===== src/rtl/uart_rx_fifo_pkg.sv =====
// -----------------------------------------------------------------------------
// uart_rx_fifo_pkg
// Shared definitions for the UART receive FIFO, the UART core and uart_regs:
//   - rdr word bit-field offsets
//   - trigger-level encodings of the cr trig_lvl field
//   - error-flag bit order {break, framing, parity}
//   - helpers that decode the trigger level and pack the rdr word
// -----------------------------------------------------------------------------
package uart_rx_fifo_pkg;

   // rdr word layout: {16'h0, valid, cnt[3:0], err[2:0], data[7:0]}
   localparam int DATA_LSB    = 0;
   localparam int ERR_LSB     = 8;
   localparam int CNT_LSB     = 11;
   localparam int VALID_BIT   = 15;
   localparam int DATA_W      = 8;
   localparam int CNT_FIELD_W = 4;

   // cr trig_lvl encodings
   typedef enum logic [1:0] {
      TRIG_1         = 2'b00,
      TRIG_4         = 2'b01,
      TRIG_8         = 2'b10,
      TRIG_NEAR_FULL = 2'b11
   } trig_lvl_e;

   // Error flags in the order the uart core reports them (MSB first).
   typedef struct packed {
      logic brk;
      logic framing;
      logic parity;
   } rx_err_t;

   // One FIFO entry: error flags above the character.
   typedef struct packed {
      rx_err_t           err;
      logic [DATA_W-1:0] data;
   } rx_entry_t;

   localparam int ENTRY_W = $bits(rx_entry_t);

   // Number of held entries at which trig_o asserts.
   function automatic logic [6:0] trig_level(input trig_lvl_e lvl, input logic [6:0] depth);
      logic [6:0] level;
      case (lvl)
         TRIG_1:         level = 7'd1;
         TRIG_4:         level = 7'd4;
         TRIG_8:         level = 7'd8;
         TRIG_NEAR_FULL: level = depth - 7'd2;
         default:        level = 7'd1;
      endcase
      return level;
   endfunction

   // Assemble the 32-bit rdr word from the head entry and the fill count.
   function automatic logic [31:0] pack_rdr(input logic valid,
                                            input logic [CNT_FIELD_W-1:0] cnt,
                                            input rx_entry_t entry);
      logic [31:0] word;
      word                             = 32'h0000_0000;
      word[VALID_BIT]                  = valid;
      word[CNT_LSB +: CNT_FIELD_W]     = cnt;
      word[ERR_LSB +: $bits(rx_err_t)] = entry.err;
      word[DATA_LSB +: DATA_W]         = entry.data;
      return word;
   endfunction

endpackage


===== src/rtl/uart_fifo_mem.sv =====
// -----------------------------------------------------------------------------
// uart_fifo_mem
// DEPTH x W dual-port register array: synchronous write, asynchronous read,
// so synthesis maps it onto distributed RAM. Contents are not reset; the
// surrounding FIFO tracks validity with its own count.
// Ports:
//   clk    in  1   clock
//   we     in  1   write enable
//   waddr  in  AW  write address
//   wdata  in  W   write data
//   raddr  in  AW  read address
//   rdata  out W   read data (combinational)
// -----------------------------------------------------------------------------
module uart_fifo_mem #(
   parameter int DEPTH = 16,
   parameter int AW    = 4,
   parameter int W     = 11
) (
   input  logic          clk,
   input  logic          we,
   input  logic [AW-1:0] waddr,
   input  logic [W-1:0]  wdata,
   input  logic [AW-1:0] raddr,
   output logic [W-1:0]  rdata
);

   logic [W-1:0] mem_q [DEPTH];

   // Write port.
   always_ff @(posedge clk) begin
      if (we) begin
         mem_q[waddr] <= wdata;
      end
   end

   assign rdata = mem_q[raddr];

endmodule


===== src/rtl/uart_rx_fifo.sv =====
// -----------------------------------------------------------------------------
// uart_rx_fifo
// First-word-fall-through receive buffer between the uart deserialiser and
// the rdr register. Holds characters with their error flags, presents the
// head as a registered 32-bit rdr word and produces trigger, timeout and
// sticky overrun status.
// Ports:
//   clk, rst               clock, synchronous active-high reset
//   push_valid/data/err    character from the deserialiser (one-cycle pulse)
//   rx_read                rdr read, pops the head
//   sr_read                sr read, clears overrun_o
//   flush                  discard all entries
//   char_tick              one pulse per character time
//   trig_lvl               trigger level select (1, 4, 8, DEPTH-2)
//   rdr_o                  {16'h0, valid, cnt[3:0], err[2:0], data[7:0]}
//   count_o                entries held, 0..DEPTH
//   empty_o, full_o        fill status
//   trig_o                 count_o >= trigger level
//   timeout_o              non-empty and idle for TO_CHARS character times
//   overrun_o              sticky: a push was dropped while full
// -----------------------------------------------------------------------------
module uart_rx_fifo
   import uart_rx_fifo_pkg::*;
#(
   parameter int DEPTH    = 16,
   parameter int AW       = 4,
   parameter int TO_CHARS = 4
) (
   input  logic          clk,
   input  logic          rst,
   input  logic          push_valid,
   input  logic [7:0]    push_data,
   input  logic [2:0]    push_err,
   input  logic          rx_read,
   input  logic          sr_read,
   input  logic          flush,
   input  logic          char_tick,
   input  logic [1:0]    trig_lvl,
   output logic [31:0]   rdr_o,
   output logic [AW:0]   count_o,
   output logic          empty_o,
   output logic          full_o,
   output logic          trig_o,
   output logic          timeout_o,
   output logic          overrun_o
);

   localparam logic [AW:0]   DEPTH_CNT = (AW+1)'(DEPTH);
   localparam logic [AW:0]   CNT_ONE   = {{AW{1'b0}}, 1'b1};
   localparam logic [AW-1:0] PTR_ONE   = {{(AW-1){1'b0}}, 1'b1};

   logic [AW-1:0] wr_ptr_q, wr_ptr_d;
   logic [AW-1:0] rd_ptr_q, rd_ptr_d;
   logic [AW:0]   count_q, count_d;
   logic [2:0]    to_cnt_q, to_cnt_d;
   logic          empty_q, empty_d;
   logic          full_q, full_d;
   logic          trig_q, trig_d;
   logic          timeout_q, timeout_d;
   logic          overrun_q, overrun_d;
   logic [31:0]   rdr_q, rdr_d;

   logic          push_acc_s;
   logic          pop_s;
   logic          ovr_set_s;
   logic          bypass_s;
   rx_entry_t     push_entry_s;
   rx_entry_t     mem_rdata_s;
   rx_entry_t     head_s;

   // Storage. The read address is the next read pointer so that rdr_q can be
   // loaded with the new head at the same edge the pointers move.
   uart_fifo_mem #(
      .DEPTH (DEPTH),
      .AW    (AW),
      .W     (ENTRY_W)
   ) u_mem (
      .clk   (clk),
      .we    (push_acc_s),
      .waddr (wr_ptr_q),
      .wdata (push_entry_s),
      .raddr (rd_ptr_d),
      .rdata (mem_rdata_s)
   );

   // Next-state logic for pointers, count, status flags and the rdr word.
   always_comb begin
      push_entry_s.err  = push_err;
      push_entry_s.data = push_data;

      // Flush overrides everything and silently discards a same-cycle push.
      // A push while full is still accepted when a pop frees a slot.
      push_acc_s = push_valid && (!full_q || rx_read) && !flush;
      pop_s      = rx_read && !empty_q && !flush;
      ovr_set_s  = push_valid && full_q && !rx_read && !flush;

      if (flush) begin
         wr_ptr_d = '0;
         rd_ptr_d = '0;
         count_d  = '0;
      end else begin
         wr_ptr_d = push_acc_s ? (wr_ptr_q + PTR_ONE) : wr_ptr_q;
         rd_ptr_d = pop_s ? (rd_ptr_q + PTR_ONE) : rd_ptr_q;
         case ({push_acc_s, pop_s})
            2'b10:   count_d = count_q + CNT_ONE;
            2'b01:   count_d = count_q - CNT_ONE;
            default: count_d = count_q;
         endcase
      end

      empty_d = (count_d == '0);
      full_d  = (count_d == DEPTH_CNT);

      if (ovr_set_s) begin
         overrun_d = 1'b1;
      end else if (sr_read) begin
         overrun_d = 1'b0;
      end else begin
         overrun_d = overrun_q;
      end

      // Idle counter restarts on any FIFO activity and is held at zero while
      // empty; it saturates so a long idle period cannot wrap back below
      // the threshold.
      if (push_acc_s || pop_s || flush || empty_q) begin
         to_cnt_d = 3'd0;
      end else if (char_tick && (to_cnt_q != 3'd7)) begin
         to_cnt_d = to_cnt_q + 3'd1;
      end else begin
         to_cnt_d = to_cnt_q;
      end
      timeout_d = (to_cnt_d >= 3'(TO_CHARS)) && !empty_d;

      trig_d = (7'(count_d) >= trig_level(trig_lvl_e'(trig_lvl), 7'(DEPTH)));

      // The new head is the entry being written this cycle exactly when the
      // FIFO will hold a single entry that arrives now (push into empty, or
      // push+pop with one entry held); the RAM does not have it yet.
      bypass_s = push_acc_s && (count_d == CNT_ONE);
      if (bypass_s) begin
         head_s = push_entry_s;
      end else begin
         head_s = mem_rdata_s;
      end

      // Count field is 4 bits wide: zero-extended for small FIFOs,
      // low bits only when DEPTH needs more than 4 bits.
      if (empty_d) begin
         rdr_d = 32'h0000_0000;
      end else begin
         rdr_d = pack_rdr(1'b1, 4'(count_d), head_s);
      end
   end

   // State registers.
   always_ff @(posedge clk) begin
      if (rst) begin
         wr_ptr_q  <= '0;
         rd_ptr_q  <= '0;
         count_q   <= '0;
         to_cnt_q  <= 3'd0;
         empty_q   <= 1'b1;
         full_q    <= 1'b0;
         trig_q    <= 1'b0;
         timeout_q <= 1'b0;
         overrun_q <= 1'b0;
         rdr_q     <= 32'h0000_0000;
      end else begin
         wr_ptr_q  <= wr_ptr_d;
         rd_ptr_q  <= rd_ptr_d;
         count_q   <= count_d;
         to_cnt_q  <= to_cnt_d;
         empty_q   <= empty_d;
         full_q    <= full_d;
         trig_q    <= trig_d;
         timeout_q <= timeout_d;
         overrun_q <= overrun_d;
         rdr_q     <= rdr_d;
      end
   end

   assign rdr_o     = rdr_q;
   assign count_o   = count_q;
   assign empty_o   = empty_q;
   assign full_o    = full_q;
   assign trig_o    = trig_q;
   assign timeout_o = timeout_q;
   assign overrun_o = overrun_q;

endmodule


===== config.mk =====
export PLATFORM = asap7
export DESIGN_NAME = uart_rx_fifo
export DESIGN_NICKNAME = d
export VERILOG_FILES = /design/src/rtl/uart_rx_fifo_pkg.sv /design/src/rtl/uart_fifo_mem.sv /design/src/rtl/uart_rx_fifo.sv
export SDC_FILE = /design/constraint.sdc
export NUM_CORES = 1
export LEC_CHECK = 0
export BUFFER_PORTS_ARGS = -buffer_cell BUFx2_ASAP7_75t_R
export CORE_MARGIN = 1
export CORE_UTILIZATION = 40
export CORNER = TC
export DETAILED_ROUTE_END_ITERATION = 8
export PLACE_DENSITY = 0.65
export REMOVE_ABC_BUFFERS = 1
export SYNTH_ARGS = -nofsm -noshare
export SYNTH_HDL_FRONTEND = slang
export SYNTH_SLANG_ARGS = --single-unit

===== constraint.sdc =====
# times in ps, capacitances in fF
create_clock -name clk -period 540 [get_ports clk]
set_input_delay 108 -clock clk [delete_from_list [all_inputs] [get_ports clk]]
set_output_delay 108 -clock clk [all_outputs]
set_load 10 [all_outputs]

==> results.md, run 1 <==
- Measured against its own limit, the worst slew margin works out to 17.8%.
- The ratio of final minimum period to clock period is 86.7%.
- The starting density of the core is 40.3%.
- The achievable clock frequency is 2.14 GHz.
- The fraction of registers with async set/reset is 0%.
- The placeable core region is 400 um2.
- The clock skew after layout is 8.80 ps.
- Summing every instance area after synthesis gives 161 um2.
- In this run the number of H-tree levels came out at 1.
- Walking the worst path, the cells encountered are AND2x4 -> NAND2x2 -> INVx1 -> FAx1 -> XNOR2x2 -> XNOR2x2 -> AO221x1 -> AND4x1 -> NOR2x1 -> OA211x2.
- The overflow left after global routing is 0.
- Along the worst path, the maximum fanout reaches 14.
- TritonCTS built the clock tree.
- Of the cells placed in the final design, the portion with a size suffix greater than 1 is 31.3%.
- In this run, placement finished with an instance count of 1360.
- The top cell family by delay on the critical path is simple AND/OR/NAND/NOR gates.
- The final HPWL from detailed placement is 2260 um.
- The boundary pin count is 62.
- The number of unique standard cell types used by synthesis is 40.
- The average routed wire per standard cell is 2.59 um.
- The number of violations reported at the end of detailed-routing iteration 0 is 249.
- The area fraction of the dominant cell type after synthesis is 38.5%.
- In the synthesized netlist the dominant register cell turns out to be DFFHQNx1_ASAP7_75t_R.
- The smallest clock period supported by the final layout is computed as 468 ps.
- The total number of yosys warnings is 1.
- In the routed design, unresolved DRC markers number 0.
- Overall power consumption after layout is estimated at 0.00102 W.
- The count of buffering cells on the critical path with inverters included is 1.
- For this design, the CTS-stage hold fixing added 0 buffers.
- The final antenna diode count is 0.
- The number of global-route vias before repair is 9912.
- In this run the post-CTS setup repair buffer count came out at 0.
- For this run, the detailed router's first-pass iteration total came to 4.
- The post-synthesis cell count is 1253.
- The height of the chip is 22.1 um.
- Wires add up to 3620 um.
- The tightest min-delay check is of the in -> reg type.
- The overall routing resource usage is 8.81%.
- The via density per instance is 8.01.
- In this run the core area contains 74 standard-cell rows.
- The maximum count of clock buffers along a single path is 3.
- For this run, the number of standard cells in the final layout without fillers is 1400.
- For this design the static power due to leakage is 165 nW.
- The cell that appears most often on the critical path is XNOR2x2_ASAP7_75t_R.
- The pin count of the biggest net entering global routing is 70.
- The area overhead of the layout relative to synthesis is 4.67%.
- Across the VDD grid, the largest voltage drop is 1840 uV.
- The tree built by TritonCTS fans out to 213 sinks.
- The M4 wirelength from detailed routing is 315 um.
- On the worst path, the slowest cell contributes a delay of 62 ps.
- The transition time of the tightest slew-check pin is 263 ps.
- After detailed routing, the M3 layer carries 1700 um of wire.
- The number of failing hold endpoints at the final stage is 0.
- The later pin in the worst-skew pair is clocked with a latency of 102 ps.
- The final estimated routing congestion in global placement is 0.577.
- Clock tree synthesis selected as its root buffer the cell BUFx4_ASAP7_75t_R.
- The worst setup path is launched from a flop.
- The part of the Yosys area used for sequential elements is 38.5%.
- The first-pass GRT wire length is 5470 um.
- Sorting the synthesized cells by area gives the leading types as DFFHQNx1_ASAP7_75t_R (38%), AO21x1_ASAP7_75t_R (11%), NOR2x1_ASAP7_75t_R (10%), OA21x2_ASAP7_75t_R (5.9%), MAJx2_ASAP7_75t_R (5.4%).
- The flow ran to the end, and the final reports show no timing, DRC or antenna violations.
- The cell with the most instances after synthesis is DFFHQNx1_ASAP7_75t_R.
- The post-synthesis area per instance is 0.129 um2.
- Max-cap violations in this run came to 0.
- Ranked by instance count, the synthesized netlist is headed by DFFHQNx1_ASAP7_75t_R (213), AO21x1_ASAP7_75t_R (203), NOR2x1_ASAP7_75t_R (189), BUFx2_ASAP7_75t_R (117), OA21x2_ASAP7_75t_R (94).
- The setup violation total in the final timing report is 0.
- The critical-path cell with the highest stage delay is OA211x2_ASAP7_75t_R.
- The die is 22.1 um wide.
- The required time at the endpoint of the critical path is 631 ps.
- The largest area contributor in the synthesized netlist is DFFHQNx1_ASAP7_75t_R.
- The quantity of gates resized following cts is 0.
- Data on the critical path arrives at its endpoint at 560 ps.
- The topmost layer with routed signal wires is M5.
- The type of the worst setup path is reg -> reg.
- The worst setup path is captured at a flop.
- The number of I/O port buffers is 45.
- The number of flip-flops and latches in the synthesized netlist is 213.
- The number of slew-limit violations in the final report was 0.
- The die outline area is 488 um2.
- The clock transition at the registers of the reported paths is 16 ps.
- The total vias in the final route is 11.2k.
- Power spread over the standard cell area amounts to 6010 nW/um2.
- The post-route M2 wirelength is 1510 um.
- After the last flow step, the layout net total stands at 1261.
- The number of clock buffers inserted by TritonCTS is 26.
- The final antenna-violating net count is 0.
- Setup repair after global routing left no endpoint under its margin.
==> worst paths after layout <==
check	from	end	slack, ps	depth (start not counted)
worst min-delay path	sr_read	overrun_o	35	3
worst max-delay path	empty_o	rdr_o[3]	72	10
worst max register to register	empty_o	rdr_o[3]	72	10
worst min register to register	to_cnt_q[2]	to_cnt_q[2]	63	1
==> metal layers <==
metal  vias up  track usage [%]
M1        4270                -
M2        6180             21.9
M7           -                0
M5           0             2.00
M4          97             1.35
M6           0                0
M3         665             17.6
==> worst reg2reg max path: cells and delay by family (launching register included) <==
family,cells,stage delay [ps]
simple gates,4,155
fa+ha+maj,1,48
compound gates,2,97
buf+inv,1,28
flops,1,58
xor+xnor,2,75
==> kinds of logic (layout without fill, tap and decap cells) <==
| family | Yosys count | in the layout | synth area share [%] |
|---|---|---|---|
| compound gates | 426 | 426 | 28.4 |
| xor+xnor | 5 | 5 | 0.497 |
| fa+ha+maj | 67 | 67 | 5.49 |
| buf+inv | 194 | 178 | 7.70 |
| flops | 213 | 213 | 38.5 |
| other cells | 1 | 16 | 0.0271 |
| simple gates | 347 | 347 | 19.4 |
==> state kept, by name (all words and copies together), names as in the netlist <==
signal / cells
u_mem.mem_q: 176
rd_ptr_q: 4
timeout_o: 1
empty_o: 1
trig_o: 1
overrun_o: 1
full_o: 1
wr_ptr_q: 4
count_o: 5
rdr_o: 16
to_cnt_q: 3
==> final cells by class <==
cell class / count / area [um2]
fillers: 1950 / 231
multi-input cells: 845 / 86.8
flip-flops and latches: 213 / 62.1
clock buffers: 38 / 6.05
repair buffers: 69 / 5.73
well taps: 148 / 4.32
inverters: 69 / 3.05
tie cells: 16 / 0.700
clock inverters: 2 / 0.146
==> layout by cell type, fill, tap and decap left out, types with 6 or more instances in the layout <==
master                count
DFFHQNx1_ASAP7_75t_R    212
AOI21x1_ASAP7_75t_R       7
OR4x1_ASAP7_75t_R        15
AO221x1_ASAP7_75t_R      23
BUFx6f_ASAP7_75t_R        6
AND2x2_ASAP7_75t_R       45
INVx1_ASAP7_75t_R        67
BUFx2_ASAP7_75t_R        51
AOI211x1_ASAP7_75t_R     10
NAND2x1_ASAP7_75t_R      34
AO21x1_ASAP7_75t_R      203
OR2x2_ASAP7_75t_R        18
OAI22x1_ASAP7_75t_R      26
BUFx3_ASAP7_75t_R        18
TIELOx1_ASAP7_75t_R      16
OA21x2_ASAP7_75t_R       94
NOR2x1_ASAP7_75t_R      189
AND3x1_ASAP7_75t_R       20
AND4x1_ASAP7_75t_R        6
AO32x1_ASAP7_75t_R        7
BUFx8_ASAP7_75t_R        23
MAJx2_ASAP7_75t_R        66
OR3x1_ASAP7_75t_R         9
OA211x2_ASAP7_75t_R      25
OAI21x1_ASAP7_75t_R       6
OA22x2_ASAP7_75t_R       12
==> power by group <==
part           internal (W)  switching, W  total (W)
Clock              0.000213      0.000167   0.000381
Sequential         0.000496     0.0000156   0.000512
Combinational     0.0000513     0.0000720   0.000123
==> per-stage QoR <==
| step | util, % | hold WS, ps | instance area (um2) | worst slack (ps) | setup TNS (ps) |
|---|---|---|---|---|---|
| global placement | 40.7 | 62.7 | 163 | 13.4 | 0 |
| floorplan | - | 59.4 | 153 | -145 | -1528 |
| finish | 42.2 | 35.0 | 169 | 71.7 | 0 |
| detailed placement | 40.7 | 62.7 | 163 | 13.4 | 0 |
| CTS | 42.2 | 30.6 | 169 | 78.1 | 0 |
| global route | 42.2 | 29.8 | 169 | 61.1 | 0 |
No activity file was read; power rests on OpenSTA's default activity.
==> inputs of run 2 (changes only) <==
--- a/config.mk
+++ b/config.mk
@@ -5,12 +5,12 @@
 export SDC_FILE = /design/constraint.sdc
 export NUM_CORES = 1
 export LEC_CHECK = 0
-export BUFFER_PORTS_ARGS = -buffer_cell BUFx2_ASAP7_75t_R
 export CORE_MARGIN = 1
 export CORE_UTILIZATION = 40
 export CORNER = TC
 export DETAILED_ROUTE_END_ITERATION = 8
-export PLACE_DENSITY = 0.65
+export DONT_BUFFER_PORTS = 1
+export PLACE_DENSITY = 0.64
 export REMOVE_ABC_BUFFERS = 1
 export SYNTH_ARGS = -nofsm -noshare
 export SYNTH_HDL_FRONTEND = slang
==> run 2 against run 1 <==
First-iteration DRC count grew 26%; total power grew 0.65%; critical path depth is the same; die area is the same; highest routed layer unchanged; cell count shrank 2.9%; clock-buffer cell count grew 8; largest power group unchanged; clock skew shrank 0.65 ps; worst setup slack gained 22 ps; via count shrank 3.3%; sequential power is essentially flat; sequential share of layout area grew 0.64 points; combinational power shrank 15%.
==> results.md, run 2 (same netlist as run 1, synthesis figures left out) <==
- The total power consumption of the routed design is 0.00102 W (+0.65%).
- The die span in x is 22.1 um (unchanged).
- The M4 track demand over resource in global routing is 2.18% (+0.82 points).
- The achievable clock frequency is 2.24 GHz (+5.0%).
- The boundary pin count came to 62 (unchanged).
- The number of violations reported at the end of detailed-routing iteration 0 is 313 (+26%).
- The overall routing resource usage was 8.79% (-0.016 points).
- The worst reg-to-reg setup slack is 94 ps (+22 ps).
- The wire length after detailed routing is 3610 um (-0.41%).
- The tree is rooted in a BUFx4_ASAP7_75t_R.
- The TritonCTS sink count was 213 (unchanged).
- The total leakage power came to 161 nW (-2.7%).
- The number of clock buffers inserted by TritonCTS is 27 (+3.8%).
- The M3 demand-to-capacity share in global routing is 17.2% (-0.33 points).
- The average routed wire per standard cell is 2.65 um (+2.5%).
- The final HPWL from detailed placement is 2290 um (+1.2%).
- The ratio of final minimum period to clock period came to 82.6% (-4.1 points).
- The final antenna diode count is 0 (unchanged).
- The maximum fanout count along the critical path was 13 (-1).
- The final worst-path setup slack is 94.1 ps (+22.4 ps).
- The placement row count is 74 (unchanged).
- The total vias in the final route is 10.8k (-3.3%).
- The kind of start point of the critical path is a flop.
- The via density per instance came to 7.97 (-0.50%).
- On the critical path the largest part of the delay comes from simple AND/OR/NAND/NOR gates.
- The number of remaining DRC errors came to 0 (unchanged).
- The number of H-tree branching levels was 1 (unchanged).
- The data arrival time of the critical path came to 539 ps (-21 ps).
- The tightest slew margin relative to the limit is 34.2% (+16 points).
- The most heavily used metal layer in global routing is M2.
- The final hold slack was 10.5 ps (-24.6 ps).
- Traced cell by cell, the critical path runs through AND2x4 -> NAND2x2 -> INVx1 -> FAx1 -> XNOR2x2 -> XNOR2x2 -> AO221x1 -> AND4x1 -> NOR2x1 -> OA211x2.
- The worst supply voltage drop on vdd is 2070 uV (+13%).
- The cell total after placement is 1308 (-3.8%).
- The share of final-layout standard cells stronger than drive strength 1 is 29.0% (-2.3 points).
- The quantity of gates resized following cts came to 0 (unchanged).
- The overflow left after global routing is 0 (unchanged).
- Leaving out fill and tap cells, the most frequent cells in the layout are DFFHQNx1_ASAP7_75t_R (212), AO21x1_ASAP7_75t_R (203), NOR2x1_ASAP7_75t_R (189).
- The CTS tree is built.
- The area overhead of the layout relative to synthesis is 2.89%.
- The highest cell delay on the worst timing path is 59 ps (-3 ps).
- The ratio of total power to cell area is 6160 nW/um2 (+2.4%).
- The clock transition at the registers of the reported paths was 16 ps (about the same).
- The number of flip-flops in the largest register was 176 (unchanged).
- The height of the chip is 22.1 um (unchanged).
- The post-placement setup slack is 37.8 ps (+24.4 ps).
- The starting density of the core came to 40.3% (unchanged).
- The number of slew-limit violations in the final report is 0 (unchanged).
- The required time at the endpoint of the critical path is 633 ps (about the same).
- The setup violation total in the final timing report came to 0 (unchanged).
- The register with the highest flop count is u_mem.mem_q.
- The final estimated routing congestion in global placement is 0.608 (+5.3%).
- The clock latency at the later pin of the worst-skew pair was 103 ps (about the same).
- Setup repair after global routing left no endpoint under its margin.
- The number of global-route vias before repair is 9442 (-4.7%).
- The number of failing hold endpoints at the final stage is 0 (unchanged).
- The transition time of the tightest slew-check pin is 211 ps (-52.5 ps).
- The M2 track utilization from global routing was 21.2% (-0.66 points).
- The non-filler instance count after layout is 1360 (-2.9%).
- The number of maximum-capacitance violations was 0 (unchanged).
- The buffers inserted during post-CTS setup optimization is 0 (unchanged).
- The leading cell type in the layout, fill and taps excluded is DFFHQNx1_ASAP7_75t_R.
- The maximum count of clock buffers along a single path is 3 (unchanged).
- The number of I/O port buffers is 0 (-100%).
- The placeable core region is 400 um2 (unchanged).
- The most common cell type on the critical path is XNOR2x2_ASAP7_75t_R.
- The fraction of the core area covered by cells at the end of the flow was 41.5% (-0.72 points).
- The setup path with the least slack is of type reg -> reg.
- The kind of end point of the critical path is a flop.
- The pin count of the biggest net entering global routing came to 72 (+2.9%).
- The number of optimization iterations in the first detailed-route pass is 4 (unchanged).
- The count of buffering cells on the critical path with inverters included came to 1 (unchanged).
- The clock skew after layout is 8.15 ps (-0.645 ps).
- The path type of the worst min-delay path is in -> reg.
- The critical-path cell with the highest stage delay is OA211x2_ASAP7_75t_R.
- The flow ran to the end, and the final reports show no timing, DRC or antenna violations.
- The die outline area was 488 um2 (unchanged).
- The number of nets in the layout is 1214 (-3.7%).
- The time the final worst path needs with I/O delays and setup is 446 ps (-22.4 ps).
- The first-pass GRT wire length is 5410 um (-1.1%).
- The final antenna-violating net count is 0 (unchanged).
## run 2: area by class of cell
cell class	instances	area (um2)
multi-input combinational	845	86.8
clock buffer	46	6.74
inverter	69	3.05
sequential	213	62.1
tap	148	4.32
clock inverter	2	0.190
fill	1891	234
tie	16	0.700
timing repair buffer	21	2.13
## run 2: repair_timing
action	in CTS	in global routing
hold buffers	4	0
endpoints found under the hold margin	4	0
setup endpoints to repair	0	0
## run 2: path summary, 6_finish.rpt
kind	cells after the start	from	to
worst max-delay path	10	empty_o	rdr_o[5]
worst min-delay path	1	push_data[2]	u_mem.mem_q[9][2]
worst max register to register	10	empty_o	rdr_o[5]
worst min register to register	1	to_cnt_q[2]	to_cnt_q[2]
## run 2: report_power, final
part           total (W)  switching (W)  internal [W]
registers       0.000512      0.0000158      0.000496
logic           0.000105      0.0000585     0.0000468
clock network   0.000405       0.000175      0.000230
total            0.00102       0.000249      0.000773
## run 2: layer usage
| metal | up-vias | routed length [um] | share of wire (%) |
|---|---|---|---|
| M2 | 5980 | 1450 | 40 |
| M1 | 4183 | - | - |
| M3 | 578 | 1690 | 47 |
| M7 | - | 0 | 0 |
| M5 | 0 | 117 | 3.2 |
| M4 | 96 | 349 | 9.7 |
| M6 | 0 | 0 | 0 |
## run 2: stage by stage
stage / instance area [um2] / TNS [ps]
finish: 166 / 0
global placement: 159 / 0
CTS: 166 / 0
detailed placement: 159 / 0
floorplan: 153 / -1528
global route: 166 / 0
==> inputs of run 3 (changes only) <==
--- a/config.mk
+++ b/config.mk
@@ -5,12 +5,13 @@
 export SDC_FILE = /design/constraint.sdc
 export NUM_CORES = 1
 export LEC_CHECK = 0
+export ABC_AREA = 1
 export CORE_MARGIN = 1
 export CORE_UTILIZATION = 40
 export CORNER = TC
 export DETAILED_ROUTE_END_ITERATION = 8
 export DONT_BUFFER_PORTS = 1
-export PLACE_DENSITY = 0.64
+export PLACE_DENSITY = 0.66
 export REMOVE_ABC_BUFFERS = 1
 export SYNTH_ARGS = -nofsm -noshare
 export SYNTH_HDL_FRONTEND = slang
==> constraint.sdc (replaced) <==
# times in ps, capacitances in fF
create_clock -name clk -period 375 [get_ports clk]
set_input_delay 75 -clock clk [delete_from_list [all_inputs] [get_ports clk]]
set_output_delay 75 -clock clk [all_outputs]
set_load 10 [all_outputs]
==> run 3 against run 2 <==
Flip-flop and latch count stayed put; global-route usage fell by 0.69 points; clock skew up 1.9 ps; cell count grew 5.8%; cell area increased by 4.6%; clock power up 47%; critical endpoint is now trig_o.
==> results.md, run 3 <==
- The flow ran to the end, and the final reports show no timing, DRC or antenna violations.
- The maximum count of clock buffers along a single path is 3 (unchanged).
- The part of the Yosys area used for sequential elements is 38.4% (-0.073 points).
- The reg-to-reg critical path startpoint is empty_o.
- The overall routing resource usage came to 8.11% (-0.69 points).
- The total power consumption of the routed design was 0.00149 W (+45%).
- The required time at the endpoint of the critical path is 460 ps (-172 ps).
- The number of violations reported at the end of detailed-routing iteration 0 is 152 (-51%).
- The M4 track demand over resource in global routing is 1.77% (-0.41 points).
- The count of buffering cells on the critical path with inverters included is 5 (+4).
- The pin count of the biggest net entering global routing is 27 (-63%).
- The M4 wirelength from detailed routing came to 247 um (-29%).
- The wire length after detailed routing is 3210 um (-11%).
- The number of optimization iterations in the first detailed-route pass was 3 (-1).
- The commonest cells after synthesis are NOR2x1_ASAP7_75t_R (257), DFFHQNx1_ASAP7_75t_R (213), OAI21x1_ASAP7_75t_R (137), NAND2x1_ASAP7_75t_R (124), AO21x1_ASAP7_75t_R (93).
- The ratio of total power to cell area is 8550 nW/um2 (+39%).
- The cell area after synthesis is 162 um2 (+0.19%).
- The die span in x was 22.1 um (about the same).
- The starting density of the core is 40.4% (+0.076 points).
- The cell count of the worst reg-to-reg path is 14 (+4).
- The overflow left after global routing is 0 (unchanged).
- The placement row count was 74 (unchanged).
- The number of filler cells placed in the layout is 1920 (+1.5%).
- The average routed wire per standard cell is 2.23 um (-16%).
- The global routing stage identified its most utilized layer as M2.
- The total vias in the final route was 10.2k (-5.9%).
- The setup violation total in the final timing report was 0 (unchanged).
- The first-pass GRT wire length is 5060 um (-6.6%).
- The number of unique standard cell types used by synthesis is 38 (-5.0%).
- The final hold slack is 5.81 ps (-4.64 ps).
- After synthesis, the cell types taking the most area are DFFHQNx1_ASAP7_75t_R (38%), NOR2x1_ASAP7_75t_R (14%), OAI21x1_ASAP7_75t_R (9.9%), NAND2x1_ASAP7_75t_R (6.7%), AOI21x1_ASAP7_75t_R (6.3%).
- The achievable clock frequency is 2.75 GHz (+23%).
- The length of routed M3 wiring was 1520 um (-10%).
- The number of slew-limit violations in the final report was 0 (unchanged).
- The total leakage power is 175 nW (+9.1%).
- The reg-to-reg critical path endpoint is trig_o.
- Relative to the synthesized area, the layout overhead comes to 7.47%.
- The height of the chip is 22.1 um (about the same).
- The leading cell type in the layout, fill and taps excluded is NOR2x1_ASAP7_75t_R.
- The final antenna-violating net count is 0 (unchanged).
- The boundary pin count is 62 (unchanged).
- The placeable core region is 400 um2 (unchanged).
- Setup repair after global routing could not meet its margin everywhere.
- The time the final worst path needs with I/O delays and setup came to 363 ps (-82.8 ps).
- The cell at the root of the clock tree is BUFx4_ASAP7_75t_R.
- The clock latency at the later pin of the worst-skew pair is 104 ps (about the same).
- The fraction of the core area covered by cells at the end of the flow is 43.4% (+1.9 points).
- The TritonCTS sink count is 213 (unchanged).
- The number of clock buffers inserted by TritonCTS came to 27 (unchanged).
- The data arrival time of the critical path is 449 ps (-90 ps).
- The clock skew after layout is 10.1 ps (+1.91 ps).
- The fraction of registers with async set/reset is 0% (unchanged).
- The post-synthesis area per instance is 0.129 um2 (about the same).
- The post-route standard cell area excluding fillers came to 174 um2 (+4.6%).
- The worst reg-to-reg setup slack was 12 ps (-82 ps).
- The final estimated routing congestion in global placement is 0.551 (-9.4%).
- The transition time of the tightest slew-check pin came to 111 ps (-99.5 ps).
- The post-route M2 wirelength is 1380 um (-4.9%).
- The share of final-layout standard cells stronger than drive strength 1 came to 21.7% (-7.4 points).
- The path with the worst hold slack has its endpoint at trig_o.
- Traced cell by cell, the critical path runs through BUFx3 -> AND2x4 -> NAND2x2 -> XOR2x1 -> NOR2x1 -> INVx1 -> NAND2x1 -> AOI21x1 -> INVx2 -> BUFx3 -> AOI22x1 -> BUFx2 -> NAND2x1 -> AOI21x1.
- The number of I/O port buffers is 0 (unchanged).
- The CTS tree is built.
- The clock transition at the registers of the reported paths is 16 ps (about the same).
- The origin of the worst min-delay path is trig_lvl[0].
- The ratio of final minimum period to clock period is 96.8% (+14 points).
- STA classifies the critical path startpoint as a flop.
- The area fraction of the dominant cell type after synthesis is 38.4% (-0.073 points).
- The register with the highest flop count is u_mem.mem_q.
- The final HPWL from detailed placement is 2110 um (-7.6%).
- The number of nets in the layout is 1294 (+6.6%).
- The cell with the most instances after synthesis is NOR2x1_ASAP7_75t_R.
- The critical-path cell with the highest stage delay is DFFHQNx1_ASAP7_75t_R.
- The final antenna diode count is 0 (unchanged).
- The number of remaining DRC errors came to 0 (unchanged).
- The worst setup path is of the reg -> reg kind.
- The number of flip-flops and latches in the synthesized netlist is 213 (unchanged).
- The kind of end point of the critical path is a flop.
- The number of global-route vias before repair is 9325 (-1.2%).
- The tightest slew margin relative to the limit came to 65.3% (+31 points).
- The via density per instance came to 7.09 (-11%).
- The path type of the worst min-delay path is in -> reg.
- The number of flip-flops in the largest register is 176 (unchanged).
- Leaving out fill and tap cells, the most frequent cells in the layout are NOR2x1_ASAP7_75t_R (257), DFFHQNx1_ASAP7_75t_R (213), OAI21x1_ASAP7_75t_R (137).
- The worst supply voltage drop on vdd came to 2980 uV (+44%).
- The instance count along the most critical hold path came to 4 (+3).
- The number of maximum-capacitance violations came to 0 (unchanged).
- The total number of yosys warnings was 1 (unchanged).
- The largest area contributor in the synthesized netlist is DFFHQNx1_ASAP7_75t_R.
- The number of failing hold endpoints at the final stage came to 0 (unchanged).
- The die outline area is 489 um2 (+0.17%).
- The dominant register cell in the synthesized netlist is DFFHQNx1_ASAP7_75t_R.
- The M3 demand-to-capacity share in global routing is 16.0% (-1.3 points).
- The top cell family by delay on the critical path is buffers and inverters.
- The number of H-tree branching levels was 1 (unchanged).
- The highest cell delay on the worst timing path is 63 ps (+4 ps).
- The post-synthesis cell count is 1256 (+0.24%).
- The maximum fanout count along the critical path came to 6 (-7).
- The total cell area at the placement stage is 165 um2 (+4.0%).
- The M2 track utilization from global routing came to 20.5% (-0.77 points).
run 3: cell types whose count changed after synthesis, sizes merged, moves of 15 or more:
cell,change
OA211,-23
MAJ,-66
AO221,-23
OR4,-15
OAI22,-26
AND2,-21
OR2,-17
NAND2,+95
OAI21,+131
AO21,-110
AOI21,+80
NOR2,+75
run 3: worst reg2reg max path, stage delays in order, from the launching register on:
cell and delay, ps:
DFFHQNx1_ASAP7_75t_R 63, BUFx3_ASAP7_75t_R 28, AND2x4_ASAP7_75t_R 26, NAND2x2_ASAP7_75t_R 25
XOR2x1_ASAP7_75t_R 33, NOR2x1_ASAP7_75t_R 14, INVx1_ASAP7_75t_R 12, NAND2x1_ASAP7_75t_R 11
AOI21x1_ASAP7_75t_R 31, INVx2_ASAP7_75t_R 20, BUFx3_ASAP7_75t_R 27, AOI22x1_ASAP7_75t_R 16
BUFx2_ASAP7_75t_R 21, NAND2x1_ASAP7_75t_R 9, AOI21x1_ASAP7_75t_R 11
run 3: cell families after synthesis:
family / share of synthesized area (%)
and+or+nand+nor: 26.2
AOI/OAI and AO/OA: 27.5
DFF: 38.4
buffers and inverters: 7.51
xor gates and xnor gates: 0.207
adders and majority gates: 0.126
other: 0.0270
run 3: worst max path at each step:
stage,startpoint,end,cells past startpoint
2_1_floorplan,empty_o,rdr_o[0],10
5_1_grt,empty_o,rdr_o[5],10
3_5_place_dp,push_valid,rdr_o[2],11
3_3_place_gp,push_valid,rdr_o[2],11
4_1_cts,empty_o,trig_o,14
6_report,empty_o,trig_o,14
run 3: layout make-up:
type	count	area [um2]	share of cell area (%)
Clock buffer	46	7.00	4.03
Tie cell	16	0.700	0.403
Timing Repair Buffer	88	9.45	5.44
Sequential cell	213	62.1	35.7
Multi-Input combinational cell	871	87.5	50.3
Clock inverter	1	0.117	0.0671
Inverter	56	2.62	1.51
Tap cell	148	4.32	2.48
run 3: per-layer routing:
layer  part of all wire (%)  vias to the layer above
M1                        -                     4080
M2                       43                     5644
M3                       47                      408
M4                      7.7                       70
M5                      2.0                        0
M6                        0                        0
M7                        0                        -
run 3: what timing repair did:
| action | 4_1_cts | 5_1_grt |
|---|---|---|
| gates resized for setup | 0 | 2 |
| setup buffers | 0 | 0 |
| endpoints found under the setup margin | 0 | 12 |
| hold buffers | 20 | 0 |
| hold endpoints to repair | 203 | 0 |
run 3: power by group:
group          internal (W)  switching (W)  leakage [nW]
clock              0.000348       0.000249          9.45
combinational     0.0000590      0.0000991           120
sequential         0.000712      0.0000196          45.9
total               0.00112       0.000368           175
run 3: through the flow:
step	std cells	setup slack [ps]	setup TNS (ps)
finish	1439	11.9	0
global route	1439	-0.525	-0.525
CTS	1439	7.35	0
detailed placement	1372	-13.5	-136
global placement	1372	-9.60	-97.5
floorplan	1156	-161	-2067
